[src/rtl/axi_xbar_pkg.sv]
// Shared definitions for the AXI crossbar: select-width helper and default
// depth of the per-output AW->W index FIFO.
package axi_xbar_pkg;

   localparam int FIFO_DEPTH_DEFAULT = 4;

   // A single source still needs a 1-bit select so downstream muxes keep a port.
   function automatic int sel_width(input int n);
      return (n <= 2) ? 1 : $clog2(n);
   endfunction

endpackage

[src/rtl/axi_xbar_idx_fifo.sv]
// Synchronous FIFO of source indices recording AW grant order; the head
// steers W beats until WLAST pops it.
module axi_xbar_idx_fifo
   import axi_xbar_pkg::*;
#(
   parameter int DEPTH = FIFO_DEPTH_DEFAULT,
   parameter int W     = 2
) (
   input  logic         clk,
   input  logic         rst_n,
   input  logic         push,
   input  logic [W-1:0] push_idx,
   input  logic         pop,
   output logic         full,
   output logic         empty,
   output logic [W-1:0] head
);

   localparam int PTR_W = $clog2(DEPTH);
   localparam int CNT_W = PTR_W + 1;
   localparam logic [PTR_W-1:0] PTR_LAST = PTR_W'(DEPTH - 1);
   localparam logic [CNT_W-1:0] CNT_FULL = CNT_W'(DEPTH);

   logic [W-1:0]     mem [DEPTH];
   logic [PTR_W-1:0] wr_ptr;
   logic [PTR_W-1:0] rd_ptr;
   logic [CNT_W-1:0] count;
   logic             do_push;
   logic             do_pop;

   assign full    = (count == CNT_FULL);
   assign empty   = (count == '0);
   assign do_push = push & ~full;
   assign do_pop  = pop & ~empty;

   // Report index 0 while empty so W select is deterministic after reset.
   assign head = empty ? '0 : mem[rd_ptr];

   always_ff @(posedge clk) begin
      if (do_push) begin
         mem[wr_ptr] <= push_idx;
      end
   end

   always_ff @(posedge clk) begin
      if (!rst_n) begin
         wr_ptr <= '0;
         rd_ptr <= '0;
         count  <= '0;
      end else begin
         if (do_push) begin
            wr_ptr <= (wr_ptr == PTR_LAST) ? '0 : wr_ptr + 1'b1;
         end
         if (do_pop) begin
            rd_ptr <= (rd_ptr == PTR_LAST) ? '0 : rd_ptr + 1'b1;
         end
         case ({do_push, do_pop})
            2'b10:   count <= count + 1'b1;
            2'b01:   count <= count - 1'b1;
            default: count <= count;
         endcase
      end
   end

endmodule

[src/rtl/axi_xbar_aw_sched.sv]
// Write-address scheduler for one crossbar output: locking round-robin AW
// arbitration, source-tagged IDs, and in-order W steering from a grant FIFO.
//
// Handshakes: a transfer happens in a cycle where valid and ready are both
// high; valid never depends on ready, and a raised valid (with its payload)
// holds until the transfer.
module axi_xbar_aw_sched
   import axi_xbar_pkg::*;
#(
   parameter int NB_REQ     = 4,
   parameter int ID_WIDTH   = 4,
   parameter int FIFO_DEPTH = FIFO_DEPTH_DEFAULT,
   localparam int SEL_W     = sel_width(NB_REQ)
) (
   input  logic                         clk,
   input  logic                         rst_n,
   input  logic [NB_REQ-1:0]            req_aw_valid_i,
   output logic [NB_REQ-1:0]            req_aw_ready_o,
   input  logic [NB_REQ*ID_WIDTH-1:0]   req_aw_id_i,
   output logic                         aw_valid_o,
   input  logic                         aw_ready_i,
   output logic [ID_WIDTH+SEL_W-1:0]    aw_id_o,
   output logic [SEL_W-1:0]             aw_sel_o,
   input  logic [NB_REQ-1:0]            req_w_valid_i,
   input  logic [NB_REQ-1:0]            req_w_last_i,
   output logic [NB_REQ-1:0]            req_w_ready_o,
   output logic                         w_valid_o,
   output logic                         w_last_o,
   input  logic                         w_ready_i,
   output logic [SEL_W-1:0]             w_sel_o
);

   localparam logic [SEL_W:0]   NB_REQ_EXT = (SEL_W + 1)'(NB_REQ);
   localparam logic [SEL_W-1:0] LAST_IDX   = SEL_W'(NB_REQ - 1);

   logic [SEL_W-1:0]    rr_q;
   logic                lock_q;
   logic [SEL_W-1:0]    lock_idx_q;

   logic [2*NB_REQ-1:0] req_dbl;
   logic [2*NB_REQ-1:0] req_shift;
   logic [NB_REQ-1:0]   req_rot;
   logic [SEL_W-1:0]    rot_off;
   logic [SEL_W:0]      idx_sum;
   logic [SEL_W-1:0]    arb_idx;
   logic [SEL_W-1:0]    winner;
   logic                cand_valid;
   logic                aw_hs;

   logic                fifo_full;
   logic                fifo_empty;
   logic [SEL_W-1:0]    fifo_head;
   logic                w_pop;

   logic [ID_WIDTH-1:0] id_arr [NB_REQ];

   for (genvar g = 0; g < NB_REQ; g++) begin : g_id
      assign id_arr[g] = req_aw_id_i[g*ID_WIDTH +: ID_WIDTH];
   end

   // Rotate requests so rr_q sits at bit 0, pick the lowest set bit, then
   // rotate the offset back into a source index.
   assign req_dbl   = {req_aw_valid_i, req_aw_valid_i};
   assign req_shift = req_dbl >> rr_q;
   assign req_rot   = req_shift[NB_REQ-1:0];

   always_comb begin
      rot_off = '0;
      for (int i = NB_REQ - 1; i >= 0; i--) begin
         if (req_rot[i]) begin
            rot_off = SEL_W'(i);
         end
      end
   end

   assign idx_sum = {1'b0, rr_q} + {1'b0, rot_off};
   assign arb_idx = (idx_sum >= NB_REQ_EXT) ? SEL_W'(idx_sum - NB_REQ_EXT)
                                            : idx_sum[SEL_W-1:0];

   // A stalled grant is frozen so the offered AW stays stable until accepted.
   assign winner     = lock_q ? lock_idx_q : arb_idx;
   assign cand_valid = lock_q ? req_aw_valid_i[lock_idx_q] : (|req_aw_valid_i);

   assign aw_valid_o     = cand_valid & ~fifo_full;
   assign aw_hs          = aw_valid_o & aw_ready_i;
   assign aw_sel_o       = winner;
   assign aw_id_o        = {winner, id_arr[winner]};
   assign req_aw_ready_o = aw_hs ? (NB_REQ'(1) << winner) : '0;

   always_ff @(posedge clk) begin
      if (!rst_n) begin
         rr_q       <= '0;
         lock_q     <= 1'b0;
         lock_idx_q <= '0;
      end else if (aw_hs) begin
         rr_q   <= (winner == LAST_IDX) ? '0 : winner + 1'b1;
         lock_q <= 1'b0;
      end else if (aw_valid_o) begin
         lock_q     <= 1'b1;
         lock_idx_q <= winner;
      end
   end

   axi_xbar_idx_fifo #(
      .DEPTH (FIFO_DEPTH),
      .W     (SEL_W)
   ) u_idx_fifo (
      .clk      (clk),
      .rst_n    (rst_n),
      .push     (aw_hs),
      .push_idx (winner),
      .pop      (w_pop),
      .full     (fifo_full),
      .empty    (fifo_empty),
      .head     (fifo_head)
   );

   assign w_sel_o       = fifo_head;
   assign w_valid_o     = ~fifo_empty & req_w_valid_i[fifo_head];
   assign w_last_o      = req_w_last_i[fifo_head];
   assign req_w_ready_o = (~fifo_empty & w_ready_i) ? (NB_REQ'(1) << fifo_head) : '0;
   assign w_pop         = w_valid_o & w_ready_i & w_last_o;

endmodule

[config.mk]
export PLATFORM = ihp-sg13g2
export DESIGN_NAME = axi_xbar_aw_sched
export DESIGN_NICKNAME = d
export VERILOG_FILES = /design/src/rtl/axi_xbar_pkg.sv /design/src/rtl/axi_xbar_idx_fifo.sv /design/src/rtl/axi_xbar_aw_sched.sv
export SDC_FILE = /design/constraint.sdc
export NUM_CORES = 1
export LEC_CHECK = 0
export BUFFER_PORTS_ARGS = -buffer_cell sg13g2_buf_1
export CAP_MARGIN = 20
export CORE_MARGIN = 25
export CORE_UTILIZATION = 35
export DETAILED_ROUTE_END_ITERATION = 6
export PLACE_DENSITY = 0.68
export SLEW_MARGIN = 20
export SYNTH_ARGS = -nofsm -noshare
export SYNTH_HDL_FRONTEND = slang
export SYNTH_SLANG_ARGS = --single-unit
[constraint.sdc]
create_clock -name clk -period 3.2 [get_ports clk]
set_input_delay 0.64 -clock clk [delete_from_list [all_inputs] [get_ports clk]]
set_output_delay 0.64 -clock clk [all_outputs]
set_load 0.01 [all_outputs]
==> results.cfg, run 1 <==
[route]
totalWireLength_um = 5390
drt.antenna.violating_nets = 0
wl_metal3_um = 2830
detail_route.drc_violations = 0
routed-via-count = 1196
detailed_route_vias_per_instance = 5.16
drt_iter0_markers = 31
metal4_wirelength_um = 12
wl_metal2_um = 2550
post_drt_wl_per_cell_um = 23.3
first_pass_iters = 4

[synth]
area_leader_netlist = dfrbpq_1
leading_post_synthesis_cells_by_cell_area = dfrbpq_1 (43%), mux4_1 (11%), nor2_1 (7.5%)
cell_count_after_synthesis = 152
yosysUniqueCellTypes = 28
syn_avg_cell_area_um2 = 16.6
synthDominantCellAreaShare = 0.426
synth.cell_area_um2 = 2530
synth-seq-area-share = 0.426
synth.yosys.warnings = 1
ys_seq_elements = 22

[global_routing]
gr-usage-all-layers = 0.0415
antenna_found_initial = 0
use_metal3 = 0.0786
grt_max_degree = 9
grt_pass1_vias = 1309
grt_overflow_total = 0
groute.layer.metal4.usage = 0
grt_first_pass_wirelength_um = 8330
grt.metal2_usage = 0.0882
gr-max-usage-layer = Metal2

[critical_path]
crit_buf_inv = 3
cp-end-kind = primary output
path_cells = buf_1 > nor2_1 > a21oi_1 > a221oi_1 > o21ai_1 > buf_1 > mux4_1 > buf_1
crit_path_frequent_cell = buf_1
cp_top_family = buffers and inverters
start_kind = input port
crit_type = input port to primary output
worst-path-max-fanout = 8
max_stage_delay_ns = 0.30
slowest_cell_on_crit_path = mux4_1
cp-startpoint = req_aw_valid_i[2]
worst-endpoint-arrival_ns = 1.74
worst-endpoint-required_ns = 2.56

[clock_tree]
cts_inserted_buffers = 5
postCtsSetupBuffers = 0
h-tree-depth = 2
worstSkewPairLatency_ns = 0.19
clkTransAtPathRegs_ns = 0.04
root_buffer = buf_4
cts_max_path_buffers = 2
post_cts_resize_count = 0
cts_tree = done
cts_num_sinks = 22
holdBufCountCts = 0

[floorplanning]
die_area_um2 = 18200
chipWidth_um = 135
taps = 0
num_io_pins = 53
die_height_um = 135
rows = 22
core_um2 = 7030
initial_core_util = 0.360

[sta]
final.period_utilization = 0.744
setup_total_negative_slack_ns = 0
max-slew-margin-rel = 0.883
timing_hold_violations_final = 0
rsz0062_at_grt = no
drv_fanout = 0
fin_crit_ns = 2.38
count_of_pins_over_their_slew_limit = 0
final.setup_skew_ns = 0.00625
clock.fmax_ghz = 0.420
slew_at_the_pin_with_the_worst_max_slew_slack_ns = 0.294
final-setup-viol-count = 0
timing.hold.ws_ns = 0.291

[power]
leakagePower_nw = 254
report.power.total_w = 0.000894
irDropWorstVdd_mv = 1.63
power-per-cell-area_nw_per_um2 = 285

[run]
drv_cap = 0

[layout]
post_route_cells_drive_above_1_share = 0.0388
insertedDiodeCount = 0
final_nets = 264
mostFrequentLayoutCells = buf_1 (58), nor2_1 (26), dfrbpq_1 (22), tiehi (22), nand2_1 (14)
synthToLayoutAreaGrowth_pct = 24.1
layout.filler_cells = 429
postLayoutCellArea_um2 = 3140
final_common_cell = buf_1

[min_path]
min-delay-path-class = register to register
hold_path.startpoint = u_idx_fifo.mem[2][1]

[placed_design]
replace_congestion = 0.582
portBuffers = 52
placement.cell_area_um2 = 3060
dp.final_hpwl_um = 4550

[outcome]
run_status = finished clean
[per-stage QoR]
stage	instances	util	setup WS, ns
after floorplan	173	-	1.10
after global placement	225	0.435	0.848
after detailed placement	225	0.435	0.804
after CTS	232	0.447	0.804
after global routing	232	0.447	0.677
final	232	0.447	0.819
[report_power, final]
part,switching (W),internal (W)
logic,0.000140,0.000146
registers,0.0000304,0.000454
clock network,0.0000629,0.0000595
[synthesized netlist by cell type, drive strengths merged]
| library cell | n |
|---|---|
| nor2 | 26 |
| dfrbpq | 22 |
| nand2 | 14 |
| mux2 | 10 |
| o21ai | 10 |
| inv | 8 |
| a21oi | 7 |
| mux4 | 7 |
| buf | 6 |
| and2 | 5 |
| nand2b | 5 |
| nor3 | 5 |
| nand3 | 4 |
| xnor2 | 4 |
| a22oi | 3 |
| nand3b | 3 |
| nor2b | 3 |
| xor2 | 3 |
| a221oi | 2 |
| or2 | 2 |
| and3 | 1 |
| or3 | 1 |
| tiehi | 1 |
[path summary, 6_finish.rpt]
| kind | end | depth (start not counted) | slack, ns |
|---|---|---|---|
| setup / recovery | aw_id_o[1] | 8 | 0.82 |
| setup reg to reg | u_idx_fifo.count[2] | 7 | 1.61 |
| hold / removal | u_idx_fifo.mem[2][1] | 2 | 0.29 |
| hold reg to reg | u_idx_fifo.mem[2][1] | 2 | 0.29 |
[sequential cells by signal, summed over array words and instances (netlist names), named ones only]
register           count
u_idx_fifo.wr_ptr      2
lock_idx_q             2
u_idx_fifo.rd_ptr      2
lock_q                 1
u_idx_fifo.mem         8
rr_q                   2
u_idx_fifo.count       3
[layout make-up]
cell class              instances  area, um2  share of cell area
multi-input cells             115       1350               0.431
inverters                       8       43.5              0.0139
repair buffers                 58        421               0.134
flip-flops and latches         22       1080               0.343
clock buffers                   5       72.6              0.0231
clock inverters                 2       10.9             0.00347
tie cells                      22        160              0.0509
[per-layer routing]
metal | share of wire | vias up
Metal3 | 0.53 | 8
Metal1 | - | 686
Metal2 | 0.47 | 502
Metal4 | 0.0022 | 0
Metal5 | 0 | -
[kinds of logic (layout without fill, tap and decap cells)]
family / Yosys count / in the layout / share of synthesized area
and+or+nand+nor: 69 / 69 / 0.230
AOI/OAI and AO/OA: 22 / 22 / 0.0875
DFF: 22 / 22 / 0.426
muxes: 17 / 17 / 0.178
buffers and inverters: 14 / 73 / 0.0359
xor gates and xnor gates: 7 / 7 / 0.0402
other: 1 / 22 / 0.00287
[worst reg2reg max path: cells and delay by family (launching register included)]
| kind | cells | stage delay (ns) |
|---|---|---|
| mux | 3 | 0.78 |
| compound gates | 2 | 0.24 |
| simple gates | 2 | 0.22 |
| flops | 1 | 0.24 |
(Power assumes the default switching activity.)
==> run 2: changes to the inputs <==
ABC_AREA = 1   (was not set)
PLACE_DENSITY = 0.69   (was 0.68)
clock period = 2.1 ns   (was 3.2 ns; I/O delays follow)
==> run 2 against run 1 <==
Effect of this change: via count rose by 46%; combinational power increased to 4.2 times the previous value; worst hold slack gained 0.020 ns; wire length up 23%; synthesized area is 21% higher; total power is 140% higher; sequential cell count did not move; first-iteration DRC count rose to 3.8 times the previous value; largest cell class unchanged.
==> results.cfg, run 2 <==
[power]
irDropWorstVdd_mv = 3.91
leakagePower_nw = 298
power-per-cell-area_nw_per_um2 = 578

[clock_tree]
holdBufCountCts = 0
cts_inserted_buffers = 5
cts_max_path_buffers = 2
cts_tree = done
h-tree-depth = 2
worstSkewPairLatency_ns = 0.19
cts_num_sinks = 22
root_buffer = buf_4
clkTransAtPathRegs_ns = 0.04

[global_routing]
gr-usage-all-layers = 0.0450
groute.layer.metal4.usage = 0
grt_pass1_vias = 1698
antenna_found_initial = 0
use_metal3 = 0.0612
gr-max-usage-layer = Metal2
grt.metal2_usage = 0.127
grt_overflow_total = 0
grt_max_degree = 9
grt_first_pass_wirelength_um = 10300

[min_path]
min-delay-path-class = register to register
worst_hold_path.num_cells = 2
hold_path.startpoint = u_idx_fifo.mem[0][0]
timing.hold.worst_endpoint = u_idx_fifo.mem[0][0]

[route]
post_drt_wl_per_cell_um = 18.9
totalWireLength_um = 6610
detailed_route_vias_per_instance = 5.01
drt.antenna.violating_nets = 0
routed-via-count = 1747
drt_iter0_markers = 119
first_pass_iters = 4
detail_route.drc_violations = 0

[critical_path]
r2r_end = u_idx_fifo.mem[1][1]
max_stage_delay_ns = 0.11
cp_top_family = simple AND/OR/NAND/NOR gates
crit_path_frequent_cell = nand2_1
worst-endpoint-required_ns = 1.68
crit_cells = 17
r2r_start = lock_idx_q[0]
crit_type = input port to primary output
path_cells = buf_2 > nand2_2 > nand3_1 > nand2_1 > nand2_1 > nand3b_1 > nand2_1 > nand2b_1 > nand2_1 > nand2_2 > nand2_2 > buf_2 > nand2_2 > nor2b_1 > nor2_1 > nand2_1 > buf_1
cp-end-kind = primary output
worst-path-max-fanout = 4
crit_buf_inv = 3
worst-endpoint-arrival_ns = 1.55
slowest_cell_on_crit_path = nand3b_1
start_kind = input port
timing.reg2reg.setup_slack_ns = 0.70
reg2regPathDepth = 14

[sta]
final.setup_skew_ns = 0.00295
timing_hold_violations_final = 0
count_of_pins_over_their_slew_limit = 0
timing.hold.ws_ns = 0.311
clock.fmax_ghz = 0.509
drv_fanout = 0
fin_crit_ns = 1.97
postLayoutSetupSlackWorst_ns = 0.135
rsz0062_at_grt = yes
max-slew-margin-rel = 0.890
slew_at_the_pin_with_the_worst_max_slew_slack_ns = 0.276
final-setup-viol-count = 0
final.period_utilization = 0.936

[layout]
final-seq-area_um2 = 1080
final_nets = 381
largest_register_ffs = 8
fin_util = 0.448
finish.cell_count_without_fillers = 349
multi_input_comb_area_um2 = 1750
largest-register = u_idx_fifo.mem
post_route_cells_drive_above_1_share = 0.163
layout.filler_cells = 572
insertedDiodeCount = 0
synthToLayoutAreaGrowth_pct = 23.2
reg.largest.list = u_idx_fifo.mem (8), u_idx_fifo.count (3)
mostFrequentLayoutCells = buf_1 (54), nand2_1 (41), nor2_1 (37)
final_common_cell = buf_1

[run]
drv_cap = 0

[placed_design]
dp.cells = 337
replace_congestion = 0.471
place_worst_setup_slack_ns = 0.0391
dp.final_hpwl_um = 5650
portBuffers = 52

[floorplanning]
die_area_um2 = 20600
initial_core_util = 0.363
num_io_pins = 53
taps = 0
die_height_um = 144
chipWidth_um = 144
core_um2 = 8450
rows = 24

[synth]
netlist_top_cells_count = nand2_1 (46), nor2_1 (37), inv_1 (30)
synth.cell_area_um2 = 3070
ys_seq_elements = 22
synth-seq-area-share = 0.351
yosysUniqueCellTypes = 22
ys_dominant_reg_cell = dfrbpq_1
yosys.cell_count.top_type = nand2_1
area_leader_netlist = dfrbpq_1
synthDominantCellAreaShare = 0.351
synth.yosys.warnings = 1
leading_post_synthesis_cells_by_cell_area = dfrbpq_1 (35%), nand2_1 (11%), nor2_1 (8.7%)
cell_count_after_synthesis = 262
syn_avg_cell_area_um2 = 11.7

[outcome]
run_status = finished clean
run 2: cells by family after synthesis:
kind of cell    count (synthesis)  synth area share
simple gates                  175             0.489
buf+inv                        40            0.0869
compound gates                 24            0.0709
flops                          22             0.351
other cells                     1           0.00236
run 2: how the worst max path moves through the flow:
stage,slack [ns],from,endpoint
floorplan,0.37,req_aw_valid_i[2],aw_id_o[1]
global placement,0.1,req_aw_valid_i[2],aw_id_o[1]
detailed placement,0.04,req_aw_valid_i[0],aw_id_o[3]
CTS,0.03,req_aw_valid_i[0],aw_id_o[3]
global route,-0.02,rr_q[0],aw_id_o[1]
finish,0.13,req_aw_valid_i[3],aw_id_o[0]
run 2: area by class of cell:
type,count,share of cell area
inverter,36,0.0576
tie,22,0.0422
sequential,22,0.286
timing repair buffer,63,0.129
clock inverter,2,0.00288
multi-input combinational,199,0.463
clock buffer,5,0.0192
run 2: routing by layer:
layer	wire, um	part of all wire
Metal2	4200	0.64
Metal3	2290	0.35
Metal4	123	0.019
Metal5	0	0
run 2: power breakdown:
| group | switching, W | internal, W |
|---|---|---|
| logic | 0.000729 | 0.000456 |
| registers | 0.0000677 | 0.000750 |
| clock network | 0.0000924 | 0.0000906 |
| total | 0.000889 | 0.00130 |
run 2: timing repair:
action	in CTS	in global routing
setup buffers	0	5
endpoints found under the setup margin	0	9
gates resized for setup	0	18
run 2: metrics by stage:
stage	total power [W]	instance area, um2	setup TNS, ns
after CTS	0.00211	3680	0
after detailed placement	0.00193	3600	0
after global placement	0.00190	3600	0
final	0.00219	3780	0
after floorplan	0.00160	3220	0
after global routing	0.00237	3780	-0.0712
run 2: worst reg2reg max path, stage by stage (launching register included):
cell      delay (ns)
dfrbpq_1        0.21
nand2_2         0.06
inv_1           0.04
o21ai_1         0.09
o21ai_1         0.06
nand2_1         0.04
nand2_1         0.07
inv_2           0.05
nand2_2         0.08
buf_1           0.14
nor2_2          0.10
inv_1           0.06
nor2_1          0.14
nor2_1          0.06
a21oi_1         0.07
==> run 3: changes to the inputs <==
--- a/constraint.sdc
+++ b/constraint.sdc
@@ -3,2 +3,2 @@
 set_output_delay 0.42 -clock clk [all_outputs]
-set_load 0.01 [all_outputs]
+set_load 0.005 [all_outputs]
==> run 3 against run 2 <==
Effect of this change: via count is 0.34% lower; critical path type unchanged; global-route usage unchanged; worst hold slack did not move; largest cell class unchanged; total power is 2.3% lower; combinational power fell by 4%; cell count rose by 0.29%; sequential cell count did not move.
==> results.cfg, run 3 (synthesis gave the netlist of run 2 again) <==
[outcome]
run_status = finished clean

[power]
cellInternalPower_w = 0.00129
seq_power_share = 0.383
leakagePower_nw = 297
clockPowerShare = 0.086
p_comb_frac = 0.531
netSwitchingPower_w = 0.000843
report.power.total_w = 0.00214
irDropWorstVdd_mv = 3.91
switching_share = 0.395
power-per-cell-area_nw_per_um2 = 564

[global_routing]
grt_max_degree = 9
grt_overflow_total = 0
antenna_found_initial = 0
grt_pass1_vias = 1698
gr-usage-all-layers = 0.0450
grt_first_pass_wirelength_um = 10300

[sta]
final.period_utilization = 0.928
count_of_pins_over_their_slew_limit = 0
setup_total_negative_slack_ns = 0
drv_fanout = 0
clock.fmax_ghz = 0.513
timing_hold_violations_final = 0
slew_at_the_pin_with_the_worst_max_slew_slack_ns = 0.276
max-slew-margin-rel = 0.890
final-setup-viol-count = 0
final.setup_skew_ns = 0.00295
rsz0062_at_grt = yes
fin_crit_ns = 1.95
timing.hold.ws_ns = 0.311

[clock_tree]
cts_num_sinks = 22
cts_tree = done
clkTransAtPathRegs_ns = 0.04
h-tree-depth = 2
cts_inserted_buffers = 5
cts_max_path_buffers = 2
worstSkewPairLatency_ns = 0.19
holdBufCountCts = 0
root_buffer = buf_4

[critical_path]
cp-end-kind = primary output
crit_path_frequent_cell = nand2_2
cp-startpoint = req_aw_valid_i[0]
worst-endpoint-required_ns = 1.68
start_kind = input port
crit_type = input port to primary output
reg2regPathDepth = 14
timing.reg2reg.setup_slack_ns = 0.70
max_stage_delay_ns = 0.10
r2r_start = lock_idx_q[0]
r2r_end = u_idx_fifo.mem[1][1]
worst-path-max-fanout = 5
endpoint = aw_id_o[0]
path_cells = buf_2 > nand2_2 > nand3_1 > nand2_2 > nand2b_1 > nand2_2 > nand3_1 > nand2_1 > nand2_1 > nand2_2 > nand2_2 > buf_2 > nand2_2 > nor2b_1 > nor2_1 > nand2_1 > buf_1
slowest_cell_on_crit_path = nand3_1
worst-endpoint-arrival_ns = 1.53

[layout]
final_common_cell = buf_1
insertedDiodeCount = 0
final_nets = 382
postLayoutCellArea_um2 = 3790
synthToLayoutAreaGrowth_pct = 23.4
mostFrequentLayoutCells = buf_1 (55), nand2_1 (41), nor2_1 (36)
largest-register = u_idx_fifo.mem
largest_register_ffs = 8
post_route_cells_drive_above_1_share = 0.166
reg.largest.list = u_idx_fifo.mem (8), u_idx_fifo.count (3)

[floorplanning]
core_um2 = 8450
chipWidth_um = 144
initial_core_util = 0.363
die_height_um = 144
num_io_pins = 53
die_area_um2 = 20600
taps = 0
rows = 24

[route]
post_drt_wl_per_cell_um = 18.9
drt_iter0_markers = 143
first_pass_iters = 4
totalWireLength_um = 6620
routed-via-count = 1741
detailed_route_vias_per_instance = 4.97
detail_route.drc_violations = 0
drt.antenna.violating_nets = 0

[placed_design]
replace_congestion = 0.471
portBuffers = 52
dp.final_hpwl_um = 5650
placement.cell_area_um2 = 3600

[min_path]
worst_hold_path.num_cells = 2
min-delay-path-class = register to register

[run]
drv_cap = 0
run 3: power by group through the flow:
stage | Clock (W) | Sequential (W) | Combinational [W]
floorplan | 0 | 0.000803 | 0.000753
global placement | 0 | 0.000821 | 0.00103
detailed placement | 0 | 0.000821 | 0.00106
CTS | 0.000191 | 0.000814 | 0.00106
global route | 0.000205 | 0.000831 | 0.00129
finish | 0.000183 | 0.000818 | 0.00114
run 3: what timing repair did:
| item | CTS | global route |
|---|---|---|
| setup buffers | 0 | 6 |
| endpoints found under the setup margin | 0 | 9 |
| gates resized for setup | 0 | 18 |
run 3: worst min path at each step:
stage | from | to
after CTS | u_idx_fifo.mem[0][0] | u_idx_fifo.mem[0][0]
after floorplan | u_idx_fifo.mem[3][0] | u_idx_fifo.mem[3][0]
after global routing | u_idx_fifo.mem[3][1] | u_idx_fifo.mem[3][1]
final | u_idx_fifo.mem[0][0] | u_idx_fifo.mem[0][0]
after global placement | u_idx_fifo.mem[3][0] | u_idx_fifo.mem[3][0]
after detailed placement | u_idx_fifo.mem[0][0] | u_idx_fifo.mem[0][0]
run 3: metal layers:
layer / global-route usage / vias to the layer above / wire length [um]
Metal4: 0 / 0 / 144
Metal5: 0 / - / 0
Metal3: 0.0612 / 22 / 2290
Metal1: - / 996 / -
Metal2: 0.127 / 723 / 4180
run 3: worst max-delay path: cells and delay by family:
family        cells  cell delay, ns
simple gates     14            0.84
buf+inv           3            0.25
run 3: final cells by class:
cell class | instances | area, um2
Clock buffer | 5 | 72.6
Clock inverter | 2 | 10.9
Fill cell | 575 | 4660
Inverter | 36 | 218
Multi-Input combinational cell | 199 | 1750
Sequential cell | 22 | 1080
Tie cell | 22 | 160
Timing Repair Buffer | 64 | 492
run 3: through the flow:
step,std cells,util,worst slack (ns)
2_1_floorplan,283,-,0.387
3_3_place_gp,337,0.426,0.114
3_5_place_dp,337,0.426,0.0539
4_1_cts,344,0.436,0.0480
5_1_grt,350,0.448,-0.0242
6_report,350,0.448,0.151
